This run uses the IHP SG13G2 PDK with a modified .lib file. The gates' delay, capacitance and power values were changed, so the results differ from those of the original IHP SG13G2. The other PDK files (.lef, .gds, wire RC) are unchanged.

### config.mk
export PLATFORM = ihp-sg13g2
export DESIGN_NAME = axil_reg_slave
export DESIGN_NICKNAME = d
export VERILOG_FILES = /design/src/rtl/axil_pkg.sv /design/src/rtl/axil_strb_merge.sv /design/src/rtl/axil_reg_slave.sv
export SDC_FILE = /design/constraint.sdc
export NUM_CORES = 1
export LEC_CHECK = 0
export BUFFER_PORTS_ARGS = -buffer_cell sg13g2_buf_1
export CAP_MARGIN = 30
export CORE_ASPECT_RATIO = 1.1
export CORE_MARGIN = 22
export CORE_UTILIZATION = 25
export DETAILED_ROUTE_END_ITERATION = 7
export LIB_FILES = /design/modified/sg13g2_stdcell_typ_1p20V_25C.lib
export PLACE_DENSITY = 0.52
export SKIP_LAST_GASP = 1
export SLEW_MARGIN = 20
export SYNTH_ARGS = -nofsm -noshare
export SYNTH_HDL_FRONTEND = slang
export SYNTH_SLANG_ARGS = --single-unit
### constraint.sdc
create_clock -name s0_axi_aclk -period 7.1 [get_ports s0_axi_aclk]
set_input_delay 0.355 -clock s0_axi_aclk [delete_from_list [all_inputs] [get_ports s0_axi_aclk]]
set_output_delay 0.355 -clock s0_axi_aclk [all_outputs]
set_load 0.005 [all_outputs]
### src/rtl/axil_pkg.sv
// Shared response codes, register offsets and FSM state types for axil_reg_slave.
package axil_pkg;

  localparam logic [2:0] RESP_OKAY   = 3'd0;
  localparam logic [2:0] RESP_SLVERR = 3'd2;

  localparam logic [3:0] OFS_CTRL  = 4'h0;
  localparam logic [3:0] OFS_DATA  = 4'h4;
  localparam logic [3:0] OFS_WRCNT = 4'h8;
  localparam logic [3:0] OFS_ID    = 4'hC;

  typedef enum logic [2:0] {
    W_IDLE      = 3'd0,
    W_HAVE_ADDR = 3'd1,
    W_HAVE_DATA = 3'd2,
    W_COMMIT    = 3'd3,
    W_RESP      = 3'd4
  } w_state_e;

  typedef enum logic [0:0] {
    R_IDLE = 1'b0,
    R_DATA = 1'b1
  } r_state_e;

  // Only CTRL and DATA accept bus writes; WR_COUNT and ID are read-only.
  function automatic logic ofs_writable(input logic [3:0] ofs);
    return (ofs == OFS_CTRL) || (ofs == OFS_DATA);
  endfunction

endpackage

### src/rtl/axil_strb_merge.sv
// Byte-strobe merge: each strobe bit selects the new byte over the old one.
module axil_strb_merge #(
  parameter int DATA_WIDTH = 32
) (
  input  logic [DATA_WIDTH-1:0]   old_i,
  input  logic [DATA_WIDTH-1:0]   wdata_i,
  input  logic [DATA_WIDTH/8-1:0] strb_i,
  output logic [DATA_WIDTH-1:0]   merged_o
);

  // Per-byte select between stored and incoming data.
  always_comb begin
    merged_o = old_i;
    for (int i = 0; i < DATA_WIDTH/8; i++) begin
      if (strb_i[i]) begin
        merged_o[8*i +: 8] = wdata_i[8*i +: 8];
      end else begin
        merged_o[8*i +: 8] = old_i[8*i +: 8];
      end
    end
  end

endmodule

### src/rtl/axil_reg_slave.sv
// AXI4-Lite responder with CTRL/DATA/WR_COUNT/ID registers at BASE_ADDR..BASE_ADDR+15.
// Optional interrupt output enabled by defining AXIL_REG_SLAVE_IRQ_EN.
module axil_reg_slave
  import axil_pkg::*;
#(
  parameter int                    DATA_WIDTH = 32,
  parameter int                    ADDR_WIDTH = 8,
  parameter int                    RESP_WIDTH = 3,
  parameter logic [ADDR_WIDTH-1:0] BASE_ADDR  = 8'h00,
  parameter logic [DATA_WIDTH-1:0] ID_VALUE   = 32'hA5A5_0001
) (
  input  logic                    s0_axi_aclk,
  input  logic                    s0_axi_areset,
  input  logic [ADDR_WIDTH-1:0]   s0_axi_awaddr,
  input  logic                    s0_axi_awvalid,
  output logic                    s0_axi_awready,
  input  logic [DATA_WIDTH-1:0]   s0_axi_wdata,
  input  logic [DATA_WIDTH/8:0]   s0_axi_wstrb,
  input  logic                    s0_axi_wvalid,
  output logic                    s0_axi_wready,
  output logic [RESP_WIDTH-1:0]   s0_axi_bresp,
  output logic                    s0_axi_bvalid,
  input  logic                    s0_axi_bready,
  input  logic [ADDR_WIDTH-1:0]   s0_axi_araddr,
  input  logic                    s0_axi_arvalid,
  output logic                    s0_axi_arready,
  output logic [DATA_WIDTH-1:0]   s0_axi_rdata,
  output logic [RESP_WIDTH-1:0]   s0_axi_rresp,
  output logic                    s0_axi_rvalid,
  input  logic                    s0_axi_rready,
  output logic [DATA_WIDTH-1:0]   ctrl_o,
  output logic [DATA_WIDTH-1:0]   data_o,
  output logic                    data_wr_o
`ifdef AXIL_REG_SLAVE_IRQ_EN
  ,
  output logic                    irq_o
`endif
);

  localparam int SW = DATA_WIDTH/8;

  w_state_e w_state_q, w_state_d;
  r_state_e r_state_q, r_state_d;

  logic                  awready_q, awready_d, wready_q, wready_d, bvalid_q, bvalid_d;
  logic                  arready_q, arready_d, rvalid_q, rvalid_d;
  logic [RESP_WIDTH-1:0] bresp_q, bresp_d, rresp_q, rresp_d;
  logic [DATA_WIDTH-1:0] rdata_q, rdata_d;
  logic [ADDR_WIDTH-1:0] awaddr_q, awaddr_d;
  logic [DATA_WIDTH-1:0] wdata_q, wdata_d;
  logic [SW-1:0]         wstrb_q, wstrb_d;
  logic [DATA_WIDTH-1:0] ctrl_q, ctrl_d, data_q, data_d, wrcnt_q, wrcnt_d;
  logic                  data_wr_q, data_wr_d;
`ifdef AXIL_REG_SLAVE_IRQ_EN
  logic                  irq_q, irq_d;
`endif

  logic                  aw_hs_s, w_hs_s, ar_hs_s;
  logic [ADDR_WIDTH-1:0] wofs_s, rofs_s;
  logic                  w_hit_s, w_ok_s, w_is_data_s, r_hit_s;
  logic [DATA_WIDTH-1:0] merge_old_s, merged_s, rd_val_s;
  logic [RESP_WIDTH-1:0] rd_resp_s;

  assign aw_hs_s = s0_axi_awvalid & awready_q;
  assign w_hs_s  = s0_axi_wvalid & wready_q;
  assign ar_hs_s = s0_axi_arvalid & arready_q;

  // Underflow below BASE_ADDR wraps to a large offset and so misses the window.
  assign wofs_s      = awaddr_q - BASE_ADDR;
  assign w_hit_s     = (wofs_s < ADDR_WIDTH'(16)) && (awaddr_q[1:0] == 2'b00);
  assign w_ok_s      = w_hit_s && ofs_writable(wofs_s[3:0]);
  assign w_is_data_s = (wofs_s[3:0] == OFS_DATA);
  assign merge_old_s = w_is_data_s ? data_q : ctrl_q;

  assign rofs_s  = s0_axi_araddr - BASE_ADDR;
  assign r_hit_s = (rofs_s < ADDR_WIDTH'(16)) && (s0_axi_araddr[1:0] == 2'b00);

  axil_strb_merge #(.DATA_WIDTH(DATA_WIDTH)) u_merge (
    .old_i    (merge_old_s),
    .wdata_i  (wdata_q),
    .strb_i   (wstrb_q),
    .merged_o (merged_s)
  );

  // Write channel next-state logic.
  always_comb begin
    w_state_d = w_state_q;
    case (w_state_q)
      W_IDLE: begin
        if (aw_hs_s && w_hs_s) w_state_d = W_COMMIT;
        else if (aw_hs_s)      w_state_d = W_HAVE_ADDR;
        else if (w_hs_s)       w_state_d = W_HAVE_DATA;
        else                   w_state_d = W_IDLE;
      end
      W_HAVE_ADDR: begin
        if (w_hs_s) w_state_d = W_COMMIT;
        else        w_state_d = W_HAVE_ADDR;
      end
      W_HAVE_DATA: begin
        if (aw_hs_s) w_state_d = W_COMMIT;
        else         w_state_d = W_HAVE_DATA;
      end
      W_COMMIT: w_state_d = W_RESP;
      W_RESP: begin
        if (s0_axi_bready) w_state_d = W_IDLE;
        else               w_state_d = W_RESP;
      end
      default: w_state_d = W_IDLE;
    endcase
  end

  // Read channel next-state logic.
  always_comb begin
    r_state_d = r_state_q;
    case (r_state_q)
      R_IDLE: begin
        if (ar_hs_s) r_state_d = R_DATA;
        else         r_state_d = R_IDLE;
      end
      R_DATA: begin
        if (s0_axi_rready) r_state_d = R_IDLE;
        else               r_state_d = R_DATA;
      end
      default: r_state_d = R_IDLE;
    endcase
  end

  // Handshake outputs follow the next state so they are registered, not combinational.
  always_comb begin
    awready_d = (w_state_d == W_IDLE) || (w_state_d == W_HAVE_DATA);
    wready_d  = (w_state_d == W_IDLE) || (w_state_d == W_HAVE_ADDR);
    bvalid_d  = (w_state_d == W_RESP);
    arready_d = (r_state_d == R_IDLE);
    rvalid_d  = (r_state_d == R_DATA);
    if (w_state_q == W_COMMIT) begin
      bresp_d = w_ok_s ? RESP_WIDTH'(RESP_OKAY) : RESP_WIDTH'(RESP_SLVERR);
    end else begin
      bresp_d = bresp_q;
    end
  end

  // Read data mux sampled on the AR handshake.
  always_comb begin
    rd_val_s  = {DATA_WIDTH{1'b0}};
    rd_resp_s = RESP_WIDTH'(RESP_SLVERR);
    if (r_hit_s) begin
      rd_resp_s = RESP_WIDTH'(RESP_OKAY);
      case (rofs_s[3:0])
        OFS_CTRL:  rd_val_s = ctrl_q;
        OFS_DATA:  rd_val_s = data_q;
        OFS_WRCNT: rd_val_s = wrcnt_q;
        OFS_ID:    rd_val_s = ID_VALUE;
        default:   rd_val_s = {DATA_WIDTH{1'b0}};
      endcase
    end else begin
      rd_val_s  = {DATA_WIDTH{1'b0}};
      rd_resp_s = RESP_WIDTH'(RESP_SLVERR);
    end
    rdata_d = ar_hs_s ? rd_val_s : rdata_q;
    rresp_d = ar_hs_s ? rd_resp_s : rresp_q;
  end

  // Capture of write address/data and the single-cycle register commit.
  always_comb begin
    awaddr_d  = aw_hs_s ? s0_axi_awaddr : awaddr_q;
    wdata_d   = w_hs_s ? s0_axi_wdata : wdata_q;
    wstrb_d   = w_hs_s ? s0_axi_wstrb[SW-1:0] : wstrb_q;
    ctrl_d    = ctrl_q;
    data_d    = data_q;
    wrcnt_d   = wrcnt_q;
    data_wr_d = 1'b0;
`ifdef AXIL_REG_SLAVE_IRQ_EN
    irq_d     = irq_q;
`endif
    if ((w_state_q == W_COMMIT) && w_ok_s) begin
      wrcnt_d = wrcnt_q + DATA_WIDTH'(1);
      if (w_is_data_s) begin
        data_d    = merged_s;
        data_wr_d = 1'b1;
      end else begin
`ifdef AXIL_REG_SLAVE_IRQ_EN
        // Bit 31 is a write-one-to-clear command for irq_o and never stored.
        ctrl_d = {1'b0, merged_s[DATA_WIDTH-2:0]};
`else
        ctrl_d = merged_s;
`endif
      end
`ifdef AXIL_REG_SLAVE_IRQ_EN
      if (!w_is_data_s && wstrb_q[SW-1] && wdata_q[DATA_WIDTH-1]) irq_d = 1'b0;
      else if (w_is_data_s && ctrl_q[0])                          irq_d = 1'b1;
      else                                                        irq_d = irq_q;
`endif
    end else begin
      wrcnt_d = wrcnt_q;
    end
  end

  // FSM state registers.
  always_ff @(posedge s0_axi_aclk or posedge s0_axi_areset) begin
    if (s0_axi_areset) begin
      w_state_q <= W_IDLE;
      r_state_q <= R_IDLE;
    end else begin
      w_state_q <= w_state_d;
      r_state_q <= r_state_d;
    end
  end

  // Output, capture and register-bank flops.
  always_ff @(posedge s0_axi_aclk or posedge s0_axi_areset) begin
    if (s0_axi_areset) begin
      awready_q <= 1'b1;
      wready_q  <= 1'b1;
      arready_q <= 1'b1;
      bvalid_q  <= 1'b0;
      rvalid_q  <= 1'b0;
      bresp_q   <= {RESP_WIDTH{1'b0}};
      rresp_q   <= {RESP_WIDTH{1'b0}};
      rdata_q   <= {DATA_WIDTH{1'b0}};
      awaddr_q  <= {ADDR_WIDTH{1'b0}};
      wdata_q   <= {DATA_WIDTH{1'b0}};
      wstrb_q   <= {SW{1'b0}};
      ctrl_q    <= {DATA_WIDTH{1'b0}};
      data_q    <= {DATA_WIDTH{1'b0}};
      wrcnt_q   <= {DATA_WIDTH{1'b0}};
      data_wr_q <= 1'b0;
`ifdef AXIL_REG_SLAVE_IRQ_EN
      irq_q     <= 1'b0;
`endif
    end else begin
      awready_q <= awready_d;
      wready_q  <= wready_d;
      arready_q <= arready_d;
      bvalid_q  <= bvalid_d;
      rvalid_q  <= rvalid_d;
      bresp_q   <= bresp_d;
      rresp_q   <= rresp_d;
      rdata_q   <= rdata_d;
      awaddr_q  <= awaddr_d;
      wdata_q   <= wdata_d;
      wstrb_q   <= wstrb_d;
      ctrl_q    <= ctrl_d;
      data_q    <= data_d;
      wrcnt_q   <= wrcnt_d;
      data_wr_q <= data_wr_d;
`ifdef AXIL_REG_SLAVE_IRQ_EN
      irq_q     <= irq_d;
`endif
    end
  end

  assign s0_axi_awready = awready_q;
  assign s0_axi_wready  = wready_q;
  assign s0_axi_bresp   = bresp_q;
  assign s0_axi_bvalid  = bvalid_q;
  assign s0_axi_arready = arready_q;
  assign s0_axi_rdata   = rdata_q;
  assign s0_axi_rresp   = rresp_q;
  assign s0_axi_rvalid  = rvalid_q;
  assign ctrl_o         = ctrl_q;
  assign data_o         = data_q;
  assign data_wr_o      = data_wr_q;
`ifdef AXIL_REG_SLAVE_IRQ_EN
  assign irq_o          = irq_q;
`endif

endmodule

### ihp-sg13g2_excerpts/config.mk
# From ihp-sg13g2/config.mk (excerpt)
# The design's config.mk overrides what is set with ?=.
export DONT_USE_CELLS += \
sg13g2_lgcp_1 \
sg13g2_sighold \
sg13g2_slgcp_1 \
sg13g2_dfrbp_2
export IO_PLACER_V ?= Metal2
export IO_PLACER_H ?= Metal3
export CORE_MARGIN ?= 17.5
export PLACE_DENSITY ?= 0.65
export MIN_ROUTING_LAYER    ?= Metal2
export MAX_ROUTING_LAYER    ?= Metal5
### ihp-sg13g2_excerpts/tech.lef
# From ihp-sg13g2/lef/sg13g2_tech.lef (excerpt)
LAYER Metal1
  TYPE ROUTING ;
  DIRECTION HORIZONTAL ;
  PITCH 0.42 ;
  WIDTH 0.16 ;
END Metal1
LAYER Metal2
  TYPE ROUTING ;
  DIRECTION VERTICAL ;
  PITCH 0.48 ;
  WIDTH 0.20 ;
END Metal2
LAYER Metal3
  TYPE ROUTING ;
  DIRECTION HORIZONTAL ;
  PITCH 0.42 ;
  WIDTH 0.20 ;
END Metal3
LAYER Metal4
  TYPE ROUTING ;
  DIRECTION VERTICAL ;
  PITCH 0.48 ;
  WIDTH 0.20 ;
END Metal4
LAYER Metal5
  TYPE ROUTING ;
  DIRECTION HORIZONTAL ;
  PITCH 0.42 ;
  WIDTH 0.20 ;
END Metal5
# From ihp-sg13g2/lef/sg13g2_stdcell.lef (excerpt)
SITE CoreSite
  CLASS CORE ;
  SIZE 0.48 BY 3.78 ;
END CoreSite
### ihp-sg13g2_excerpts/setRC.tcl
# From ihp-sg13g2/setRC.tcl (excerpt)
# Resistance in kohm and capacitance in pF, per um of wire. Final timing uses extracted values instead.
set_layer_rc -layer Metal2 -resistance 2.53519E-03 -capacitance 1.69121E-04
set_layer_rc -layer Metal3 -resistance 1.54329E-03 -capacitance 1.82832E-04
set_layer_rc -layer Metal4 -resistance 6.31424E-04 -capacitance 1.66454E-04
set_layer_rc -layer Metal5 -resistance 6.84051E-04 -capacitance 8.57431E-05
set_wire_rc -signal -resistance 2.07259E-03 -capacitance 1.73072E-04
set_wire_rc -clock -resistance 2.48603E-03 -capacitance 1.44812E-04
### ihp-sg13g2_excerpts/modified/cells.lib
/* modified .lib (not the original values) */
/* Excerpt of the modified library that the flow read. Cells: for some kinds of gate, the type with
   the most total area after synthesis (run 1). Some cells of the worst setup path after layout (run
   1) are included. Some of that path's arcs have their delay table, with only the index points near
   the path's slews and loads. Of an arc's conditions, only those that set its delay on the path are
   kept. Further tables are examples, with their first few index points only. Other cells,
   attributes and tables are omitted. */
/* /design/modified/sg13g2_stdcell_typ_1p20V_25C.lib (modified) */
library (sg13g2_stdcell_typ_1p20V_25C) {
  delay_model : table_lookup;
  capacitive_load_unit (1,pf);
  leakage_power_unit : "1pW";
  time_unit : "1ns";
  voltage_unit : "1V";
  nom_voltage : 1.2;
  power_lut_template (POWER_7x7ds1) {
    variable_1 : input_transition_time;
    variable_2 : total_output_net_capacitance;
  }
  lu_table_template (TIMING_DELAY_7x7ds1) {
    variable_1 : input_net_transition;
    variable_2 : total_output_net_capacitance;
  }
  power_lut_template (passive_POWER_7x1ds1) {
    variable_1 : input_transition_time;
  }
  cell (sg13g2_a22oi_1) {
    area : 10.8486;
    cell_leakage_power : 63.8779;
    pin (Y) {
      direction : "output";
      function : "!((A1*A2)+(B1*B2))";
      max_capacitance : 0.3;
      timing () {
        related_pin : "A1";
        timing_sense : negative_unate;
        timing_type : combinational;
        cell_rise (TIMING_DELAY_7x7ds1) {
          index_1 ("0.0186, 0.0966");
          index_2 ("0.001, 0.0234, 0.039");
          values ( \
            "0.0600236, 0.205961, 0.306073", \
            "0.0910511, 0.24293, 0.343456" \
          );
        }
      }
    }
    pin (A1) {
      direction : "input";
      capacitance : 0.00254496;
      rise_capacitance : 0.00252607;
      fall_capacitance : 0.00256385;
    }
    pin (A2) {
      direction : "input";
      capacitance : 0.00253847;
      rise_capacitance : 0.00258059;
      fall_capacitance : 0.00249635;
    }
    pin (B1) {
      direction : "input";
      capacitance : 0.00249105;
      rise_capacitance : 0.00260354;
      fall_capacitance : 0.00237857;
    }
    pin (B2) {
      direction : "input";
      capacitance : 0.00247262;
      rise_capacitance : 0.00252461;
      fall_capacitance : 0.00242064;
    }
  }
  cell (sg13g2_and4_1) {
    area : 14.5152;
    cell_leakage_power : 68.359;
    pin (X) {
      direction : "output";
      function : "(A*B*C*D)";
      max_capacitance : 0.3;
      timing () {
        related_pin : "A";
        timing_sense : positive_unate;
        timing_type : combinational;
        cell_rise (TIMING_DELAY_7x7ds1) {
          index_1 ("0.0186, 0.0966, 0.174");
          index_2 ("0.001, 0.0234");
          values ( \
            "0.129713, 0.224181", \
            "0.164, 0.259251", \
            "0.192004, 0.2883" \
          );
        }
      }
    }
    pin (A) {
      direction : "input";
      capacitance : 0.0021091;
      rise_capacitance : 0.0020972;
      fall_capacitance : 0.00212099;
    }
    pin (B) {
      direction : "input";
      capacitance : 0.00222125;
      rise_capacitance : 0.00225193;
      fall_capacitance : 0.00219057;
    }
    pin (C) {
      direction : "input";
      capacitance : 0.00221716;
      rise_capacitance : 0.00225612;
      fall_capacitance : 0.00217819;
    }
    pin (D) {
      direction : "input";
      capacitance : 0.00222424;
      rise_capacitance : 0.00227161;
      fall_capacitance : 0.00217687;
    }
  }
  cell (sg13g2_buf_1) {
    area : 7.2576;
    cell_leakage_power : 55.1585;
    pin (X) {
      direction : "output";
      function : "A";
      max_capacitance : 0.3;
      timing () {
        related_pin : "A";
        timing_sense : positive_unate;
        timing_type : combinational;
        cell_rise (TIMING_DELAY_7x7ds1) {
          index_1 ("0.0186, 0.0966");
          index_2 ("0.001, 0.0234");
          values ( \
            "0.0685872, 0.159135", \
            "0.114505, 0.205935" \
          );
        }
      }
    }
    pin (A) {
      direction : "input";
      capacitance : 0.00276134;
      rise_capacitance : 0.00279713;
      fall_capacitance : 0.00272554;
    }
  }
  cell (sg13g2_dfrbpq_1) {
    area : 48.9888;
    cell_leakage_power : 306.31;
    pin (Q) {
      direction : "output";
      function : "IQ";
      max_capacitance : 0.3;
      timing () {
        related_pin : "CLK";
        timing_sense : non_unate;
        timing_type : rising_edge;
        cell_rise (TIMING_DELAY_7x7ds1) {
          index_1 ("0.0186, 0.0966, 0.174");
          index_2 ("0.001, 0.0234");
          values ( \
            "0.268857, 0.381076", \
            "0.333479, 0.446687", \
            "0.377629, 0.49063" \
          );
        }
      }
    }
    pin (CLK) {
      direction : "input";
      capacitance : 0.00232653;
      rise_capacitance : 0.00249425;
      fall_capacitance : 0.00213085;
      internal_power () {
        rise_power (passive_POWER_7x1ds1) {
          index_1 ("0.0186, 0.0966");
          values ( \
            "0.0132562, 0.0127926" \
          );
        }
      }
    }
    pin (D) {
      direction : "input";
      capacitance : 0.00119248;
      rise_capacitance : 0.00118401;
      fall_capacitance : 0.00120096;
    }
    pin (RESET_B) {
      direction : "input";
      capacitance : 0.00427279;
      rise_capacitance : 0.00428114;
      fall_capacitance : 0.00426584;
    }
    ff (IQ,IQN) {
      clear : "RESET_B'";
      clocked_on : "CLK";
      next_state : "D";
    }
  }
  cell (sg13g2_inv_1) {
    area : 5.4432;
    cell_leakage_power : 40.322;
    pin (Y) {
      direction : "output";
      function : "!(A)";
      max_capacitance : 0.3;
      timing () {
        related_pin : "A";
        timing_sense : negative_unate;
        timing_type : combinational;
        cell_rise (TIMING_DELAY_7x7ds1) {
          index_1 ("0.0186, 0.0966, 0.174");
          index_2 ("0.001, 0.0234");
          values ( \
            "0.0267341, 0.110366", \
            "0.0517834, 0.165593", \
            "0.0642971, 0.209339" \
          );
        }
      }
    }
    pin (A) {
      direction : "input";
      capacitance : 0.00301082;
      rise_capacitance : 0.00306516;
      fall_capacitance : 0.0029565;
    }
  }
  cell (sg13g2_mux2_1) {
    area : 18.144;
    cell_leakage_power : 105.926;
    pin (X) {
      direction : "output";
      function : "(!S*A0)+(S*A1)";
      max_capacitance : 0.3;
      timing () {
        related_pin : "S";
        timing_sense : positive_unate;
        timing_type : combinational;
        when : "(!A0 * A1)";
        cell_fall (TIMING_DELAY_7x7ds1) {
          index_1 ("0.174, 0.3294, 0.6408");
          index_2 ("0.001, 0.0234, 0.039");
          values ( \
            "0.216929, 0.30798, 0.357472", \
            "0.262468, 0.358083, 0.407861", \
            "0.327096, 0.431526, 0.482786" \
          );
        }
      }
      internal_power () {
        related_pin : "S";
        rise_power (POWER_7x7ds1) {
          index_1 ("0.0186, 0.0966, 0.174");
          index_2 ("0.001, 0.0234");
          values ( \
            "0.011709, 0.0122", \
            "0.0115912, 0.0120573", \
            "0.011551, 0.0119257" \
          );
        }
      }
    }
    pin (A0) {
      direction : "input";
      capacitance : 0.00330885;
      rise_capacitance : 0.00335938;
      fall_capacitance : 0.00325832;
    }
    pin (A1) {
      direction : "input";
      capacitance : 0.00343269;
      rise_capacitance : 0.00348301;
      fall_capacitance : 0.00338236;
    }
    pin (S) {
      direction : "input";
      capacitance : 0.00600987;
      rise_capacitance : 0.00606494;
      fall_capacitance : 0.0059548;
    }
  }
  cell (sg13g2_nand2_1) {
    area : 7.2576;
    cell_leakage_power : 54.4346;
    pin (Y) {
      direction : "output";
      function : "!(A*B)";
      max_capacitance : 0.3;
      timing () {
        related_pin : "B";
        timing_sense : negative_unate;
        timing_type : combinational;
        cell_fall (TIMING_DELAY_7x7ds1) {
          index_1 ("0.174, 0.3294, 0.6408");
          index_2 ("0.0648, 0.108, 0.18");
          values ( \
            "0.441453, 0.651671, 1.00136", \
            "0.521446, 0.736222, 1.08676", \
            "0.658415, 0.893288, 1.25693" \
          );
        }
      }
    }
    pin (A) {
      direction : "input";
      capacitance : 0.00354969;
      rise_capacitance : 0.003601;
      fall_capacitance : 0.00349839;
    }
    pin (B) {
      direction : "input";
      capacitance : 0.00366309;
      rise_capacitance : 0.00380812;
      fall_capacitance : 0.00351805;
    }
  }
  cell (sg13g2_nand3b_1) {
    area : 12.7008;
    pin (Y) {
      direction : "output";
      function : "!(!A_N*B*C)";
      max_capacitance : 0.3;
      timing () {
        related_pin : "C";
        timing_sense : negative_unate;
        timing_type : combinational;
        cell_fall (TIMING_DELAY_7x7ds1) {
          index_1 ("0.0966, 0.174, 0.3294");
          index_2 ("0.0234, 0.039, 0.0648, 0.108");
          values ( \
            "0.270072, 0.381593, 0.565293, 0.872414", \
            "0.301103, 0.414076, 0.59823, 0.905704", \
            "0.354471, 0.473858, 0.662015, 0.9706" \
          );
        }
      }
    }
    pin (A_N) {
      direction : "input";
      capacitance : 0.00273375;
      rise_capacitance : 0.0027706;
      fall_capacitance : 0.00269689;
    }
    pin (B) {
      direction : "input";
      capacitance : 0.0036569;
      rise_capacitance : 0.00378691;
      fall_capacitance : 0.00352688;
    }
    pin (C) {
      direction : "input";
      capacitance : 0.0036775;
      rise_capacitance : 0.00382671;
      fall_capacitance : 0.00352829;
    }
  }
  cell (sg13g2_nor2b_1) {
    area : 9.072;
    pin (Y) {
      direction : "output";
      function : "!(A+!B_N)";
      max_capacitance : 0.3;
      timing () {
        related_pin : "B_N";
        timing_sense : positive_unate;
        timing_type : combinational;
        cell_rise (TIMING_DELAY_7x7ds1) {
          index_1 ("0.3294, 0.6408");
          index_2 ("0.0234, 0.039");
          values ( \
            "0.325016, 0.426094", \
            "0.375571, 0.476237" \
          );
        }
      }
    }
    pin (A) {
      direction : "input";
      capacitance : 0.00350818;
      rise_capacitance : 0.00359686;
      fall_capacitance : 0.0034195;
    }
    pin (B_N) {
      direction : "input";
      capacitance : 0.00271912;
      rise_capacitance : 0.00275536;
      fall_capacitance : 0.00268289;
    }
  }
  cell (sg13g2_nor3_1) {
    area : 9.072;
    cell_leakage_power : 72.2639;
    pin (Y) {
      direction : "output";
      function : "!(A+B+C)";
      max_capacitance : 0.3;
    }
    pin (A) {
      direction : "input";
      capacitance : 0.00361318;
      rise_capacitance : 0.00356416;
      fall_capacitance : 0.00366218;
    }
    pin (B) {
      direction : "input";
      capacitance : 0.00362671;
      rise_capacitance : 0.00361518;
      fall_capacitance : 0.00363826;
    }
    pin (C) {
      direction : "input";
      capacitance : 0.00347851;
      rise_capacitance : 0.00357142;
      fall_capacitance : 0.00338561;
    }
  }
  cell (sg13g2_nor3_2) {
    area : 16.3296;
    pin (Y) {
      direction : "output";
      function : "!(A+B+C)";
      max_capacitance : 0.6;
      timing () {
        related_pin : "A";
        timing_sense : negative_unate;
        timing_type : combinational;
        cell_rise (TIMING_DELAY_7x7ds1) {
          index_1 ("0.3294, 0.6408");
          index_2 ("0.001, 0.0468, 0.078");
          values ( \
            "0.143957, 0.406339, 0.563249", \
            "0.16702, 0.479553, 0.648189" \
          );
        }
      }
    }
    pin (A) {
      direction : "input";
      capacitance : 0.00691163;
      rise_capacitance : 0.00683269;
      fall_capacitance : 0.00699056;
    }
    pin (B) {
      direction : "input";
      capacitance : 0.00690216;
      rise_capacitance : 0.00690018;
      fall_capacitance : 0.00690413;
    }
    pin (C) {
      direction : "input";
      capacitance : 0.00668622;
      rise_capacitance : 0.00689178;
      fall_capacitance : 0.00648065;
    }
  }
  cell (sg13g2_o21ai_1) {
    area : 9.072;
    cell_leakage_power : 111.443;
    pin (Y) {
      direction : "output";
      function : "!((A1+A2)*B1)";
      max_capacitance : 0.3;
      timing () {
        related_pin : "A1";
        timing_sense : negative_unate;
        timing_type : combinational;
        cell_rise (TIMING_DELAY_7x7ds1) {
          index_1 ("0.0186, 0.0966");
          index_2 ("0.001, 0.0234, 0.039");
          values ( \
            "0.10561, 0.353331, 0.522955", \
            "0.15065, 0.404531, 0.574602" \
          );
        }
      }
      internal_power () {
        related_pin : "B1";
        rise_power (POWER_7x7ds1) {
          index_1 ("0.0186, 0.0966");
          index_2 ("0.001, 0.0234");
          values ( \
            "0.00169162, 0.0022046", \
            "0.00153842, 0.00196884" \
          );
        }
      }
    }
    pin (A1) {
      direction : "input";
      capacitance : 0.00333783;
      rise_capacitance : 0.00342954;
      fall_capacitance : 0.00324613;
    }
    pin (A2) {
      direction : "input";
      capacitance : 0.00330719;
      rise_capacitance : 0.00349226;
      fall_capacitance : 0.00312212;
    }
    pin (B1) {
      direction : "input";
      capacitance : 0.00317753;
      rise_capacitance : 0.00326662;
      fall_capacitance : 0.00308844;
    }
  }
  cell (sg13g2_or2_1) {
    area : 9.072;
    cell_leakage_power : 48.2559;
    pin (X) {
      direction : "output";
      function : "(A+B)";
      max_capacitance : 0.3;
      timing () {
        related_pin : "A";
        timing_sense : positive_unate;
        timing_type : combinational;
        cell_rise (TIMING_DELAY_7x7ds1) {
          index_1 ("0.0186, 0.0966, 0.174");
          index_2 ("0.001, 0.0234, 0.039");
          values ( \
            "0.0958234, 0.20798, 0.281816", \
            "0.159002, 0.272048, 0.345974", \
            "0.199745, 0.314269, 0.388125" \
          );
        }
      }
    }
    pin (A) {
      direction : "input";
      capacitance : 0.00308594;
      rise_capacitance : 0.00307413;
      fall_capacitance : 0.00309774;
    }
    pin (B) {
      direction : "input";
      capacitance : 0.0028714;
      rise_capacitance : 0.0029362;
      fall_capacitance : 0.00280659;
    }
  }
  cell (sg13g2_tielo) {
    area : 7.2576;
    cell_leakage_power : 52.6417;
    pin (L_LO) {
      direction : "output";
      function : "0";
    }
  }
  cell (sg13g2_xnor2_1) {
    area : 14.5152;
    cell_leakage_power : 87.6452;
    pin (Y) {
      direction : "output";
      function : "!(A^B)";
      max_capacitance : 0.3;
      timing () {
        related_pin : "A";
        timing_sense : non_unate;
        timing_type : combinational;
        cell_rise (TIMING_DELAY_7x7ds1) {
          index_1 ("0.0186, 0.0966, 0.174");
          index_2 ("0.001, 0.0234");
          values ( \
            "0.0930173, 0.31877", \
            "0.140114, 0.373777", \
            "0.169371, 0.421288" \
          );
        }
      }
    }
    pin (A) {
      direction : "input";
      capacitance : 0.00640884;
      rise_capacitance : 0.00644668;
      fall_capacitance : 0.006371;
    }
    pin (B) {
      direction : "input";
      capacitance : 0.00580067;
      rise_capacitance : 0.00582496;
      fall_capacitance : 0.00577639;
    }
  }
}
The following results are with the modified .lib, not the original.
Use of the excerpt's cells after synthesis (run 1).
Cells by type: dfrbpq_1 (number 182, area 8916.0 µm²); mux2_1 (number 139, area 2522.0 µm²); o21ai_1 (number 43, area 390.1 µm²); nand2_1 (number 52, area 377.4 µm²); xnor2_1 (number 22, area 319.3 µm²); a22oi_1 (number 24, area 260.4 µm²); buf_1 (number 28, area 203.2 µm²); inv_1 (number 13, area 70.8 µm²); nor3_1 (number 6, area 54.4 µm²); or2_1 (number 6, area 54.4 µm²); nor2b_1 (number 4, area 36.3 µm²); and4_1 (number 2, area 29.0 µm²); nand3b_1 (number 2, area 25.4 µm²); nor3_2 (number 1, area 16.3 µm²); tielo (number 1, area 7.3 µm²); types not in the excerpt (17) (number 74, area 814.7 µm²); all cells (number 599, area 14097.0 µm²).

Slew, load and delay along the final worst setup path (run 1). With extracted wires. A load is pins plus wire; the timer also models wire resistance, so a delay can differ from the table's value at that load.

Path type: register to register. Clock arrival at the launching flip-flop: 0.5865 ns.

Arcs: dfrbpq_1 (timing arc CLK->Q, edge in and out rise->rise, input wire delay 0.0000 ns, input transition 0.0371 ns, output load 0.0220 pF, cell delay 0.3892 ns); nand3b_1 (timing arc C->Y, edge in and out rise->fall, input wire delay 0.0002 ns, input transition 0.1653 ns, output load 0.0424 pF, cell delay 0.4337 ns); nor3_2 (timing arc A->Y, edge in and out fall->rise, input wire delay 0.0011 ns, input transition 0.4355 ns, output load 0.0398 pF, cell delay 0.3883 ns); nor2b_1 (timing arc B_N->Y, edge in and out rise->rise, input wire delay 0.0002 ns, input transition 0.3436 ns, output load 0.0380 pF, cell delay 0.4213 ns); nand2_1 (timing arc B->Y, edge in and out rise->fall, input wire delay 0.0001 ns, input transition 0.3610 ns, output load 0.0901 pF, cell delay 0.6601 ns); mux2_1 (timing arc S->X, edge in and out fall->fall, input wire delay 0.0026 ns, input transition 0.6268 ns, output load 0.0049 pF, cell delay 0.3423 ns).

Arrival time: 3.2256 ns. Data required time: 7.4731 ns. Path slack: 4.2475 ns.

The following results are with the modified .lib, not the original.
==> reports/results.txt, run 1 <==
Buffers inserted during clock tree synthesis total 49. The floorplan step set the die width to 270.4 µm. At the worst endpoint, the required time is 7.47 ns. Number of warnings reported in the yosys synthesis log: 1.

The worst-path maximum fanout was 8; the minimum period implied by the final worst setup slack was 2.853 ns. The clock-pin slew of the registers on the worst-case setup and hold paths is 0.04 ns. The average wire per standard cell is 37.67 µm.

The clock reaches the later pin of the worst-skew pair after 0.59 ns. The die area was 79,250 µm²; the residual overflow from global routing was 0. The first detailed-routing pass ran for 4 iterations. The filler cells instantiated in the layout total 3,603. For this run, the leading register cell type out of synthesis is sg13g2_dfrbpq_1.

The number of max-fanout violations in the final report is 1. Following the worst setup path forward leads to its endpoint at ctrl_o[28]. After routing, the total negative slack on setup checks comes to 0 ns.

The startpoint identified for the worst register-to-register timing path is w_state_q[0]. The tree is rooted in a sg13g2_buf_8. After floorplanning, the core was sized to cover 55,550 µm². The mapped netlist covers 14,100 µm². The DRC violation total after the first TritonRoute iteration was 141.

Pin placement for this block handled 168 I/O pins. The final reports fail on fanout limit. The H-tree generated during clock tree synthesis spans 5 levels. The slew at the pin with the worst max-slew slack is 0.6425 ns. The via count of the first global-routing pass was 5,692; the sequential area share after synthesis was 63.25%. Max-cap violations in this run came to 0. In the synthesized netlist, the cells that appear most often are 182 x sg13g2_dfrbpq_1, 139 x sg13g2_mux2_1, 52 x sg13g2_nand2_1.

The antenna diode count came out at 0. The tools report the total clock sinks as 182. Measured on the finished design, the core utilization comes to 31.04%. The endpoint identified for the worst register-to-register timing path is ctrl_o[28]. STA classifies the critical path startpoint as a flop. Largest net degree at the start of global routing: 17. From synthesis to final layout, the design area changed by 22.30%.

In the routed layout, each cell is associated on average with a via count of 5.919. The hold violation count in the final report was 0; the number of antenna violations at the first check in global routing was 0. Counting flops and latches in the post-synthesis netlist gives 182. The tools report the endpoint type of the worst setup path as a flop. After routing the design area is 17,240 µm².

The flow ran to the end, but the final reports show violations. Setup repair after global routing left no endpoint under its margin. In this run the remaining antenna-violating nets after routing total 0.

The worst hold path belongs to the class input pin to flop. Max-slew violation count: 0. Tracing the worst setup path back leads to its startpoint at w_state_q[0]. Based on the critical path, the design can be clocked at up to 350.6 MHz. The logic depth of the worst register-to-register path is 5, and the count of hold-fix buffers inserted at cts is 10. The number of distinct library cell variants in the gate-level netlist after synthesis was 32; the final clock skew was 0.009468 ns. For this run, design rule violations remaining after detail routing come to 0. The longest clock path from root to sink contains 3 buffers. The final layout net count is 909. TritonCTS built the clock tree.

Summed over all instances, the cell type with the most area after synthesis is sg13g2_dfrbpq_1. Measured against its own limit, the worst slew margin works out to 74.38%. Number of gates resized after CTS: 0. For this design the static power due to leakage is 2188 nW. The congestion estimate from routability-driven global placement came to 0.5244. In the finished design, the share of the clock period the worst path needs comes to 40.18%.

Row generation in the floorplan step produced 65 rows. The worst register-to-register path has a setup slack of 4.25 ns. The run gives 0 as the number of buffers inserted to repair setup after CTS. The wire-length estimate of the detail-placed layout is 24,440 µm.

Once placement finished, the instance area stood at 15,390 µm². The routed design uses 14,960 µm of Metal3 wire. The first global-routing pass estimated 46,700 µm of wire.

The tools report the smallest hold slack as 0.03740 ns. Summed over all layers, the routed wires come to 32,290 µm. Across the VDD grid, the largest voltage drop is 0.003023 V. Of the cells placed in the final design, the portion with a size suffix greater than 1 is 6.534%. After detailed routing, the Metal4 layer carries 150 µm of wire. Once the floorplan was initialized, standard cells occupied 25.38% of the core.

For this floorplan the total number of well-tap instances is 0. The run gives 3.23 ns as the endpoint arrival time on the critical path. The count of input and output buffers was 162. The routed layout has 5,073 vias.

The die is 293.1 µm tall. Across every metal layer, demand over resource in global routing totals 5.420%. In the final routing, the length of wire on Metal2 measures 17,160 µm.

The most common cell in the synthesized netlist is sg13g2_dfrbpq_1. The top-area cell type share of the netlist area is 63.25%. A synthesized cell averages 23.54 µm². Setup violations remaining at the end of the flow were counted as 0. The number of instances in the synthesized netlist is 599.

Ranked by total cell area, the synthesized netlist is headed by sg13g2_dfrbpq_1 63%, sg13g2_mux2_1 18%, sg13g2_o21ai_1 2.8%. In this run the power density over the cells is 223.1 nW/µm². By startpoint and endpoint, the worst setup path is classified as flop to flop.
[area by class of cell]
type / instances / area, µm² / share of cell area, %
inverter: 13 / 70.76 / 0.4104
tie: 4 / 29.03 / 0.1684
multi-input combinational: 363 / 4781 / 27.73
clock buffer: 59 / 1577 / 9.144
timing repair buffer: 236 / 1869 / 10.84
sequential: 182 / 8916 / 51.71
[state kept, by name (all words and copies together) (netlist names), 2 cells and up]
signal,count
wdata_q,32
wrcnt_q,32
awaddr_q,8
data_o,32
s0_axi_rdata,32
wstrb_q,4
w_state_q,2
ctrl_o,32
[where the power goes]
group	total, mW	switching [mW]	internal (mW)
registers	2.01	0.0813	1.93
clock network	1.54	0.342	1.20
logic	0.297	0.107	0.190
[placed cells by master, fill, tap and decap left out, drive strengths merged]
master | synthesis | routed
buf | 40 | 278
dfrbpq | 182 | 182
mux2 | 140 | 140
nand2 | 53 | 53
o21ai | 43 | 43
a22oi | 24 | 24
xnor2 | 22 | 22
dlygate4sd3 | 0 | 17
nand2b | 14 | 14
inv | 13 | 13
xor2 | 10 | 10
nand4 | 9 | 9
nor3 | 7 | 7
or2 | 7 | 7
nor4 | 7 | 7
nand3 | 5 | 5
nor2 | 5 | 5
nor2b | 4 | 4
tielo | 1 | 4
a21oi | 3 | 3
nand3b | 2 | 2
or4 | 2 | 2
and3 | 2 | 2
and4 | 2 | 2
or3 | 1 | 1
and2 | 1 | 1
[worst max-delay path: stages, from the launching register on]
cell	delay [ns]
sg13g2_dfrbpq_1	0.39
sg13g2_nand3b_1	0.43
sg13g2_nor3_2	0.39
sg13g2_nor2b_1	0.42
sg13g2_nand2_1	0.66
sg13g2_mux2_1	0.34
[metrics by stage]
| step | worst slack [ns] | total power, mW | cells |
|---|---|---|---|
| after floorplan | 2.610 | 2.231 | 602 |
| after global placement | 4.172 | 2.320 | 781 |
| after detailed placement | 4.165 | 2.326 | 781 |
| after CTS | 4.144 | 3.873 | 850 |
| after global routing | 3.896 | 3.957 | 857 |
| final | 4.247 | 3.847 | 857 |
[layer usage]
layer,GRT usage (%),vias up,share of wire [%]
Metal2,13.12,2293,53
Metal3,8.982,37,46
Metal5,0,-,0.046
Metal4,0,4,0.46
Metal1,-,2739,-
[kinds of logic after synthesis]
kind of cell / count (synthesis) / synth area share [%]
AO/OA/AOI/OAI: 70 / 4.807
XOR/XNOR: 32 / 3.295
buffers and inverters: 53 / 2.793
flip-flops: 182 / 63.25
multiplexers: 140 / 18.03
other: 1 / 0.05148
AND/OR/NAND/NOR: 121 / 7.774
[worst min path at each step]
stage                startpoint               to  slack (ns)  cells past startpoint
4_1_cts        s0_axi_wdata[30]      wdata_q[30]      0.0009                      2
3_3_place_gp    s0_axi_bresp[1]  s0_axi_bresp[1]        0.46                      2
6_report        s0_axi_wstrb[2]       wstrb_q[2]        0.04                      2
2_1_floorplan   s0_axi_bresp[1]  s0_axi_bresp[1]        0.45                      2
5_1_grt        s0_axi_wdata[15]      wdata_q[15]      0.0004                      2
3_5_place_dp    s0_axi_bresp[1]  s0_axi_bresp[1]        0.47                      2
Power figures use the tool's default switching activity.
==> inputs of run 2 (changes only) <==
Settings changed: ABC_AREA set to 1, PLACE_DENSITY 0.52 to 0.51.
Clock period 7.1 ns to 2.95 ns, I/O delays scaled along.
The following results are with the modified .lib, not the original.
==> run 2 against run 1 <==
  * The flow still finishes with violations (fanout limit)
  * Register-to-register slack worse by 3.8 ns
  * Global-route usage rose by 0.55 points
  * Critical path type unchanged
  * Clock skew fell by 0.0011 ns
  * Core utilization is 1.4 points higher
  * Clock-buffer cell count did not move
  * Sequential cell count unchanged
  * Synthesized cell count rose by 42%
==> reports/results.txt, run 2 <==
The number of instances in the synthesized netlist came out at 848 (+42%). The logs give 0 (unchanged) for the number of DRC violations after detailed routing and 3 (unchanged) for the buffer levels on the longest clock path. The logs give 5.972% (+0.55 points) for the overall global routing resource usage and 1 (unchanged) for the number of max-fanout violations in the final report.

STA classifies the critical path startpoint as a flop. The wire length reported by the detailed router was 37,910 µm (+17%). The height of the chip is 301.6 µm (+2.9%), and the count of hold-fix buffers inserted at cts is 51 (+41). The antenna diode count was 0 (unchanged).

By area, the combinational part of the netlist is dominated by simple AND/OR/NAND/NOR gates. The share of the clock period used by the worst path after layout was 83.49% (+43 points). The worst-skew pair later-pin latency came out at 0.59 ns (about the same).

The internal cell power is 8.043 mW (+140%). The run gives 2278 nW (+4.1%) as the static leakage. The worst slew margin relative to its limit was 73.21% (-1.2 points).

Count of state elements after synthesis: 182 (unchanged). The initial cell density of the core is 25.47% (+0.091 points). Die area: 83,890 µm² (+5.9%). The source of the worst register-to-register timing path was wrcnt_q[0].

The checks that failed: fanout limit. The tools report the destination of the worst register-to-register timing path as wrcnt_q[29]. The basic-gate share of the synthesized area counting and, or, nand and nor cells came out at 15.21% (+7.4 points). The run gives 30,140 µm (+23%) as the HPWL after detailed placement.

The run gives 0 (unchanged) as the max-slew violation count. Layout filler cell count: 3,894 (+8.1%). The register-to-register setup slack was 0.49 ns (-3.76 ns). The count of input and output buffers was 162 (unchanged); the parity-gate share of the synthesized area counting xor and xnor cells was 2.310% (-0.98 points). The per-cell via count in the routed design works out to 5.868 (-0.86%). The run gives 15,080 µm² (+7.0%) as the cell area after synthesis.

The most common cell after layout, fill and taps aside was sg13g2_buf_1. CTS placed an instance of sg13g2_buf_8 at the clock tree root. The hold violation count in the final report came out at 0 (unchanged). The run gives 26 (-19%) as the number of distinct library cell variants in the gate-level netlist after synthesis.

The cell depth of the worst hold path is 3 (+1). For the TritonCTS buffer count, the log shows 49 (unchanged). For the switching power summed over all nets, the log shows 1.382 mW (+160%).

The tools report the setup TNS as 0 ns (unchanged). The run gives 406.0 MHz (+16%) as the highest achievable clock rate. By count the netlist is led by 182 x sg13g2_dfrbpq_1, 157 x sg13g2_a21oi_1, 102 x sg13g2_nor2_1. The logic depth of the worst register-to-register path was 10 (+5); the post-layout instance count excluding filler cells was 1,178 (+37%). The sequential area share after synthesis is 59.13% (-4.1 points), and the fraction of layout cells with a size suffix above 1 is 6.537% (about the same).

The via count came out at 6,913 (+36%). For hold timing, the worst endpoint is wdata_q[22]. For the post-route antenna net violation count, the log shows 0 (unchanged). In the post-synthesis netlist, the biggest area contributors are sg13g2_dfrbpq_1 59%, sg13g2_a21oi_1 9.4%, sg13g2_nor2_1 4.9%. Post-synthesis compound-gate area fraction: 14.45% (+9.6 points). The power density over the cells came out at 490.2 nW/µm² (+120%). The run gives 0 (unchanged) as the number of gates resized after CTS.

TritonCTS built the clock tree. Setup repair after global routing left no endpoint under its margin. The area added between synthesis and finish is 27.53%, and the average wire per standard cell is 32.18 µm (-15%).

The minimum period implied by the final worst setup slack works out to 2.463 ns (-0.3896 ns). The tools report the sequential cell fraction of total power as 50.5% (-1.8 points). The placeable core region came out at 59,200 µm² (+6.6%).

The slew at the pin with the worst max-slew slack is 0.6718 ns (+0.02932 ns), and the number of tap cells added at floorplan is 0 (unchanged). The logs give 168 (unchanged) for the top-level port count and 0 (unchanged) for the setup-violating endpoint count in the final report. The final weighted congestion in routability-driven placement is 0.5326 (+1.6%).

The logs give 2.84 ns (-0.39 ns) for the endpoint arrival time on the critical path and 0.008338 ns (-0.001130 ns) for the final clock skew. The portion of total power attributed to the clock network came out at 39.2% (-0.8 points). The H-tree level count is 5 (unchanged), and the clock-pin slew of the registers on the worst-case setup and hold paths is 0.04 ns (about the same). The max-capacitance violation count is 0 (unchanged), and the first-pass GRT wire length is 55,720 µm (+19%). The number of antenna violations at the first check in global routing is 0 (unchanged). Leaving out fill and tap cells, the most frequent cells in the layout are 268 x sg13g2_buf_1, 182 x sg13g2_dfrbpq_1, 157 x sg13g2_a21oi_1, 102 x sg13g2_nor2_1, 75 x sg13g2_nand2_1. The path class of the lowest-slack min-delay path was input pin to flop. The tools report the total clock sinks as 182 (unchanged).

The largest net degree at the start of global routing came out at 17 (unchanged). The run finished, with violations left. The via count of the first global-routing pass came out at 7,357 (+29%). The top-area cell type share of the netlist area is 59.13% (-4.1 points), and the synthesized area per cell is 17.78 µm² (-24%).

The number of buffers inserted to repair setup after CTS was 0 (unchanged). In the synthesized netlist the dominant register cell turns out to be sg13g2_dfrbpq_1. The cell row count was 67 (+3.1%); the worst-path maximum fanout was 5 (-3).

For the required time at the worst-slack endpoint, the log shows 3.33 ns (-4.14 ns). The switching fraction of total power works out to 14.66% (+0.88 points). The startpoint identified for the worst hold timing path is s0_axi_wvalid.

The DRC violation total after the first TritonRoute iteration came out at 276 (+96%). The final layout net count is 1,230 (+35%), and the relative contribution of combinational cells to total power is 10.4% (+2.7 points). The die width is 278.2 µm (+2.9%). The tools report the number of warnings reported in the yosys synthesis log as 1 (unchanged). The mux contribution to synthesized area is 4.332% (-14 points). Critical path class: flop to flop.

The most common cell in the synthesized netlist is sg13g2_dfrbpq_1. The largest area contributor in the synthesized netlist is sg13g2_dfrbpq_1. The peak supply drop is 0.01358 V (+350%). The tools report the residual overflow from global routing as 0 (unchanged). Total iterations of the first detailed-routing run: 4 (unchanged). The tools report the number of placed instances with taps included as 1,068 (+37%). The endpoint type of the worst setup path is a flop.
-- run 2: cell types whose count changed in the layout (fill, tap and decap cells not counted), sizes merged, moves of 23 or more --
cell,delta
nand2b,+23
mux2,-104
buf,+54
dlygate4sd3,+34
nor2,+99
a221oi,+32
a21oi,+154
a22oi,-24
nand2,+25
inv,+36
-- run 2: per-stage QoR --
step / area, µm² / setup slack (ns) / utilization (%) / hold WS [ns] / power, mW
global placement: 16820 / 0.5458 / 28.41 / 0.3438 / 5.694
detailed placement: 16820 / 0.4999 / 28.41 / 0.3635 / 5.706
global route: 19230 / 0.2244 / 32.48 / 0.09599 / 9.707
floorplan: 15100 / 0.5130 / - / 0.2585 / 5.393
finish: 19230 / 0.4871 / 32.48 / 0.1325 / 9.427
CTS: 19230 / 0.4673 / 32.48 / 0.06907 / 9.484
-- run 2: cell type report --
cell class                      instances  area (µm²)  share of cell area (%)
Clock buffer                           59        1577                   8.199
Inverter                               49       274.0                   1.425
Timing Repair Buffer                  324        2961                   15.40
Multi-Input combinational cell        560        5474                   28.47
Tie cell                                4       29.03                  0.1510
Sequential cell                       182        8916                   46.36
-- run 2: logic make-up after synthesis --
| group | after synthesis |
|---|---|
| and+or+nand+nor | 279 |
| xor gates and xnor gates | 24 |
| AOI/OAI and AO/OA | 221 |
| DFF | 182 |
| muxes | 36 |
| buffers and inverters | 105 |
| other | 1 |
-- run 2: how the worst max path moves through the flow --
stage / slack [ns] / to / startpoint
2_1_floorplan: 0.51 / awaddr_q[0] / s0_axi_areset
3_3_place_gp: 0.55 / wrcnt_q[27] / wrcnt_q[0]
3_5_place_dp: 0.50 / wrcnt_q[29] / wrcnt_q[0]
4_1_cts: 0.47 / wrcnt_q[29] / wrcnt_q[0]
5_1_grt: 0.22 / wrcnt_q[30] / wrcnt_q[0]
6_report: 0.49 / wrcnt_q[29] / wrcnt_q[0]
-- run 2: critical path, cell delays in order (launching register included) --
cell	delay, ns
sg13g2_dfrbpq_1	0.43
sg13g2_nand2_2	0.12
sg13g2_nor2_2	0.09
sg13g2_nand4_1	0.26
sg13g2_nor3_2	0.20
sg13g2_nand4_1	0.25
sg13g2_nor3_2	0.17
sg13g2_nand4_1	0.34
sg13g2_nor2_2	0.18
sg13g2_a21oi_1	0.11
sg13g2_nand2b_1	0.11
-- run 2: routing by layer --
layer / up-vias / routed length [µm] / GRT usage, %
Metal1: 3706 / - / -
Metal2: 3156 / 19610 / 14.23
Metal3: 51 / 17900 / 10.08
Metal4: 0 / 401 / 0
Metal5: - / 0 / 0
-- run 2: power groups by stage --
| stage | combinational [mW] | clock [mW] | sequential (mW) |
|---|---|---|---|
| 2_1_floorplan | 0.638 | 0 | 4.75 |
| 6_report | 0.978 | 3.69 | 4.76 |
| 5_1_grt | 1.08 | 3.84 | 4.79 |
| 3_3_place_gp | 0.888 | 0 | 4.81 |
| 3_5_place_dp | 0.895 | 0 | 4.81 |
| 4_1_cts | 0.991 | 3.73 | 4.76 |
==> inputs of run 3 (changes only) <==
Clock period 2.95 ns to 2.4 ns, I/O delays scaled along.
The following results are with the modified .lib, not the original.
==> run 3 against run 2 <==
  * The flow still finishes with violations (fanout limit)
  * Non-clock buffer count grew 33
  * Power grew 23%
  * Clock skew shrank 0.0011 ns
  * Register-to-register slack lost 0.40 ns
  * First-iteration DRC count shrank 7.6%
  * Cell count grew 2.8%
  * Core utilization grew 0.57 points
  * Design area grew 1.8%
  * Worst hold slack lost 0.060 ns
  * Combinational power grew 26%
  * Critical path type unchanged
  * Largest power group unchanged
==> reports/results.txt, run 3 (same netlist as run 2, synthesis figures left out) <==
The run finished, with violations left. The final reports fail on fanout limit. The run gives 168 (unchanged) as the top-level port count. The worst setup path is captured at a flop. Amount of wire on Metal4 after detailed routing: 141 µm (-65%). The power density over the cells is 594.3 nW/µm² (+21%), and the minimum period implied by the final worst setup slack is 2.314 ns (-0.1487 ns).

Setup repair after global routing could not meet its margin everywhere. The utilization after layout is 33.05% (+0.57 points). The first-pass GRT wire length is 55,850 µm (+0.23%), and the average wire per standard cell is 31.60 µm (-1.8%). For the number of tap cells added at floorplan, the log shows 0 (unchanged).

The highest achievable clock rate is 432.1 MHz (+6.4%). The run gives 0 (unchanged) as the max-capacitance violation count. The run gives 0 (unchanged) as the number of antenna violations at the first check in global routing.

The HPWL after detailed placement is 30,120 µm (about the same), and the final weighted congestion in routability-driven placement is 0.5312 (-0.26%). For the antenna diode count, the log shows 0 (unchanged). The tools report the post-route antenna net violation count as 0 (unchanged).

The run gives 82.68% (+9.5 points) as the worst slew margin relative to its limit. The initial cell density of the core came out at 25.47% (unchanged). The tools report the via count of the first global-routing pass as 7,335 (-0.30%). For the number of max-fanout violations in the final report, the log shows 1 (unchanged).

For the wire length on Metal2, the log shows 19,990 µm (+2.0%). The run gives 1,263 (+2.7%) as the final layout net count. For the DRC violation total after the first TritonRoute iteration, the log shows 255 (-7.6%). The residual overflow from global routing was 0 (unchanged); the per-cell via count in the routed design was 5.710 (-2.7%).

Relative to the synthesized area, the layout overhead comes to 29.77%. The peak supply drop came out at 0.008916 V (-34%). The count of input and output buffers was 162 (unchanged); the fraction of layout cells with a size suffix above 1 was 8.258% (+1.7 points). The most common cell after layout, fill and taps aside was sg13g2_buf_1. The number of DRC violations after detailed routing came out at 0 (unchanged). The tools report the sequential cell area as 8927 µm² (+0.12%). The placeable core region is 59,200 µm² (unchanged), and the height of the chip is 301.6 µm (unchanged).

The logs give 0.07217 ns (-0.06029 ns) for the smallest hold slack and 3 (unchanged) for the buffer levels on the longest clock path. For the max-slew violation count, the log shows 0 (unchanged). The overall global routing resource usage came out at 5.973% (about the same). The total clock sinks is 182 (unchanged), and the share of the clock period used by the worst path after layout is 96.42% (+13 points). The sum of Metal3 wire segment lengths after detailed routing was 18,130 µm (+1.3%); the required time at the worst-slack endpoint was 2.72 ns (-0.61 ns).

H-tree level count: 5 (unchanged). The die area is 83,890 µm² (unchanged), and the cell row count is 67 (unchanged). The via count came out at 6,915 (+0.029%). The TritonCTS buffer count is 49 (unchanged). The tools report the worst-skew pair later-pin latency as 0.59 ns (about the same). The critical path class is flop to flop. The clock-pin slew of the registers on the worst-case setup and hold paths is 0.04 ns (about the same).

In the layout the commonest cells are 287 x sg13g2_buf_1, 176 x sg13g2_dfrbpq_1, 156 x sg13g2_a21oi_1, 100 x sg13g2_nor2_1, 74 x sg13g2_nand2_1. The tools report the hold violation count in the final report as 0 (unchanged). The largest net degree at the start of global routing is 17 (unchanged). The min-delay analysis places its worst path in the category input pin to flop. The slew at the pin with the worst max-slew slack is 0.4343 ns (-0.2375 ns). The worst-path maximum fanout is 3 (-2), and the endpoint arrival time on the critical path is 2.64 ns (-0.20 ns). The final clock skew is 0.007241 ns (-0.001097 ns).

The run gives 0 (unchanged) as the setup-violating endpoint count in the final report. Sort of element at the start of the critical path: a flop. The wire length reported by the detailed router was 38,270 µm (+0.94%). TritonCTS built the clock tree.

The static leakage is 2258 nW (-0.89%), and the total iterations of the first detailed-routing run is 4 (unchanged). Root buffer selected by CTS: sg13g2_buf_8. The layout filler cell count is 3,874 (-0.51%), and the area taken by multi-input logic gates is 5512 µm² (+0.70%). The die width was 278.2 µm (unchanged).
-- run 3: changes by cell type in the layout (fill, tap and decap cells not counted), moves of 2 or more --
cell and delta:
sg13g2_buf_1 +19, sg13g2_buf_2 +10, sg13g2_dfrbpq_1 -6, sg13g2_dfrbpq_2 +6, sg13g2_dlygate4sd3_1 +4, sg13g2_nor3_1 -3, sg13g2_nor3_2 +3, sg13g2_nor2_1 -2
sg13g2_nor2_2 +2
-- run 3: power breakdown --
group	internal, mW	switching, mW
clock	3.54	1.02
sequential	5.66	0.177
combinational	0.712	0.522
-- run 3: final timing paths --
check	slack, ns	cells after the start	start	end
min in group asynchronous	0.51	3	s0_axi_areset	wdata_q[27]
worst min-delay path	0.07	4	s0_axi_arvalid	s0_axi_rdata[0]
worst max register to register	0.09	10	wrcnt_q[0]	wrcnt_q[26]
worst min register to register	0.47	2	wrcnt_q[22]	wrcnt_q[22]
worst max-delay path	0.09	10	wrcnt_q[0]	wrcnt_q[26]
max in group asynchronous	0.97	6	s0_axi_areset	data_o[21]
-- run 3: final cells by class --
class,instances,share of cell area [%]
inverter,49,1.419
sequential,182,45.62
tie,4,0.1484
clock buffer,59,8.057
timing repair buffer,357,16.59
multi-input combinational,560,28.17
-- run 3: metal layers --
| layer | up-vias | track usage [%] | share of wire [%] |
|---|---|---|---|
| Metal5 | - | 0 | 0 |
| Metal4 | 0 | 0.005175 | 0.37 |
| Metal3 | 36 | 10.27 | 47 |
| Metal2 | 3125 | 13.99 | 52 |
| Metal1 | 3754 | - | - |
-- run 3: worst max-delay path: stages (launching register included) --
cell	delay, ns
sg13g2_dfrbpq_2	0.33
sg13g2_nand2_2	0.08
sg13g2_nor2_2	0.09
sg13g2_nand4_1	0.28
sg13g2_nor3_2	0.21
sg13g2_nand3_1	0.20
sg13g2_nor3_2	0.17
sg13g2_nand3_1	0.21
sg13g2_buf_1	0.18
sg13g2_nor3_2	0.10
sg13g2_xnor2_1	0.20
-- run 3: repair_timing --
item                       in CTS  in global routing
hold endpoints to repair       52                  0
gates resized for setup         0                 14
setup endpoints to repair       0                 23
setup buffers                   0                 15
hold buffers                   55                  0
-- run 3: per-stage QoR --
stage          worst slack, ns  instances  TNS [ns]  area [µm²]  power (mW)
2_1_floorplan           0.3311        851         0       15110       6.615
3_3_place_gp            0.1041       1082         0       16920       7.018
3_5_place_dp           0.08315       1082         0       16920       7.029
4_1_cts                0.04388       1196         0       19390       11.71
5_1_grt               -0.08284       1211   -0.5779       19570       11.97
6_report               0.08584       1211         0       19570       11.63
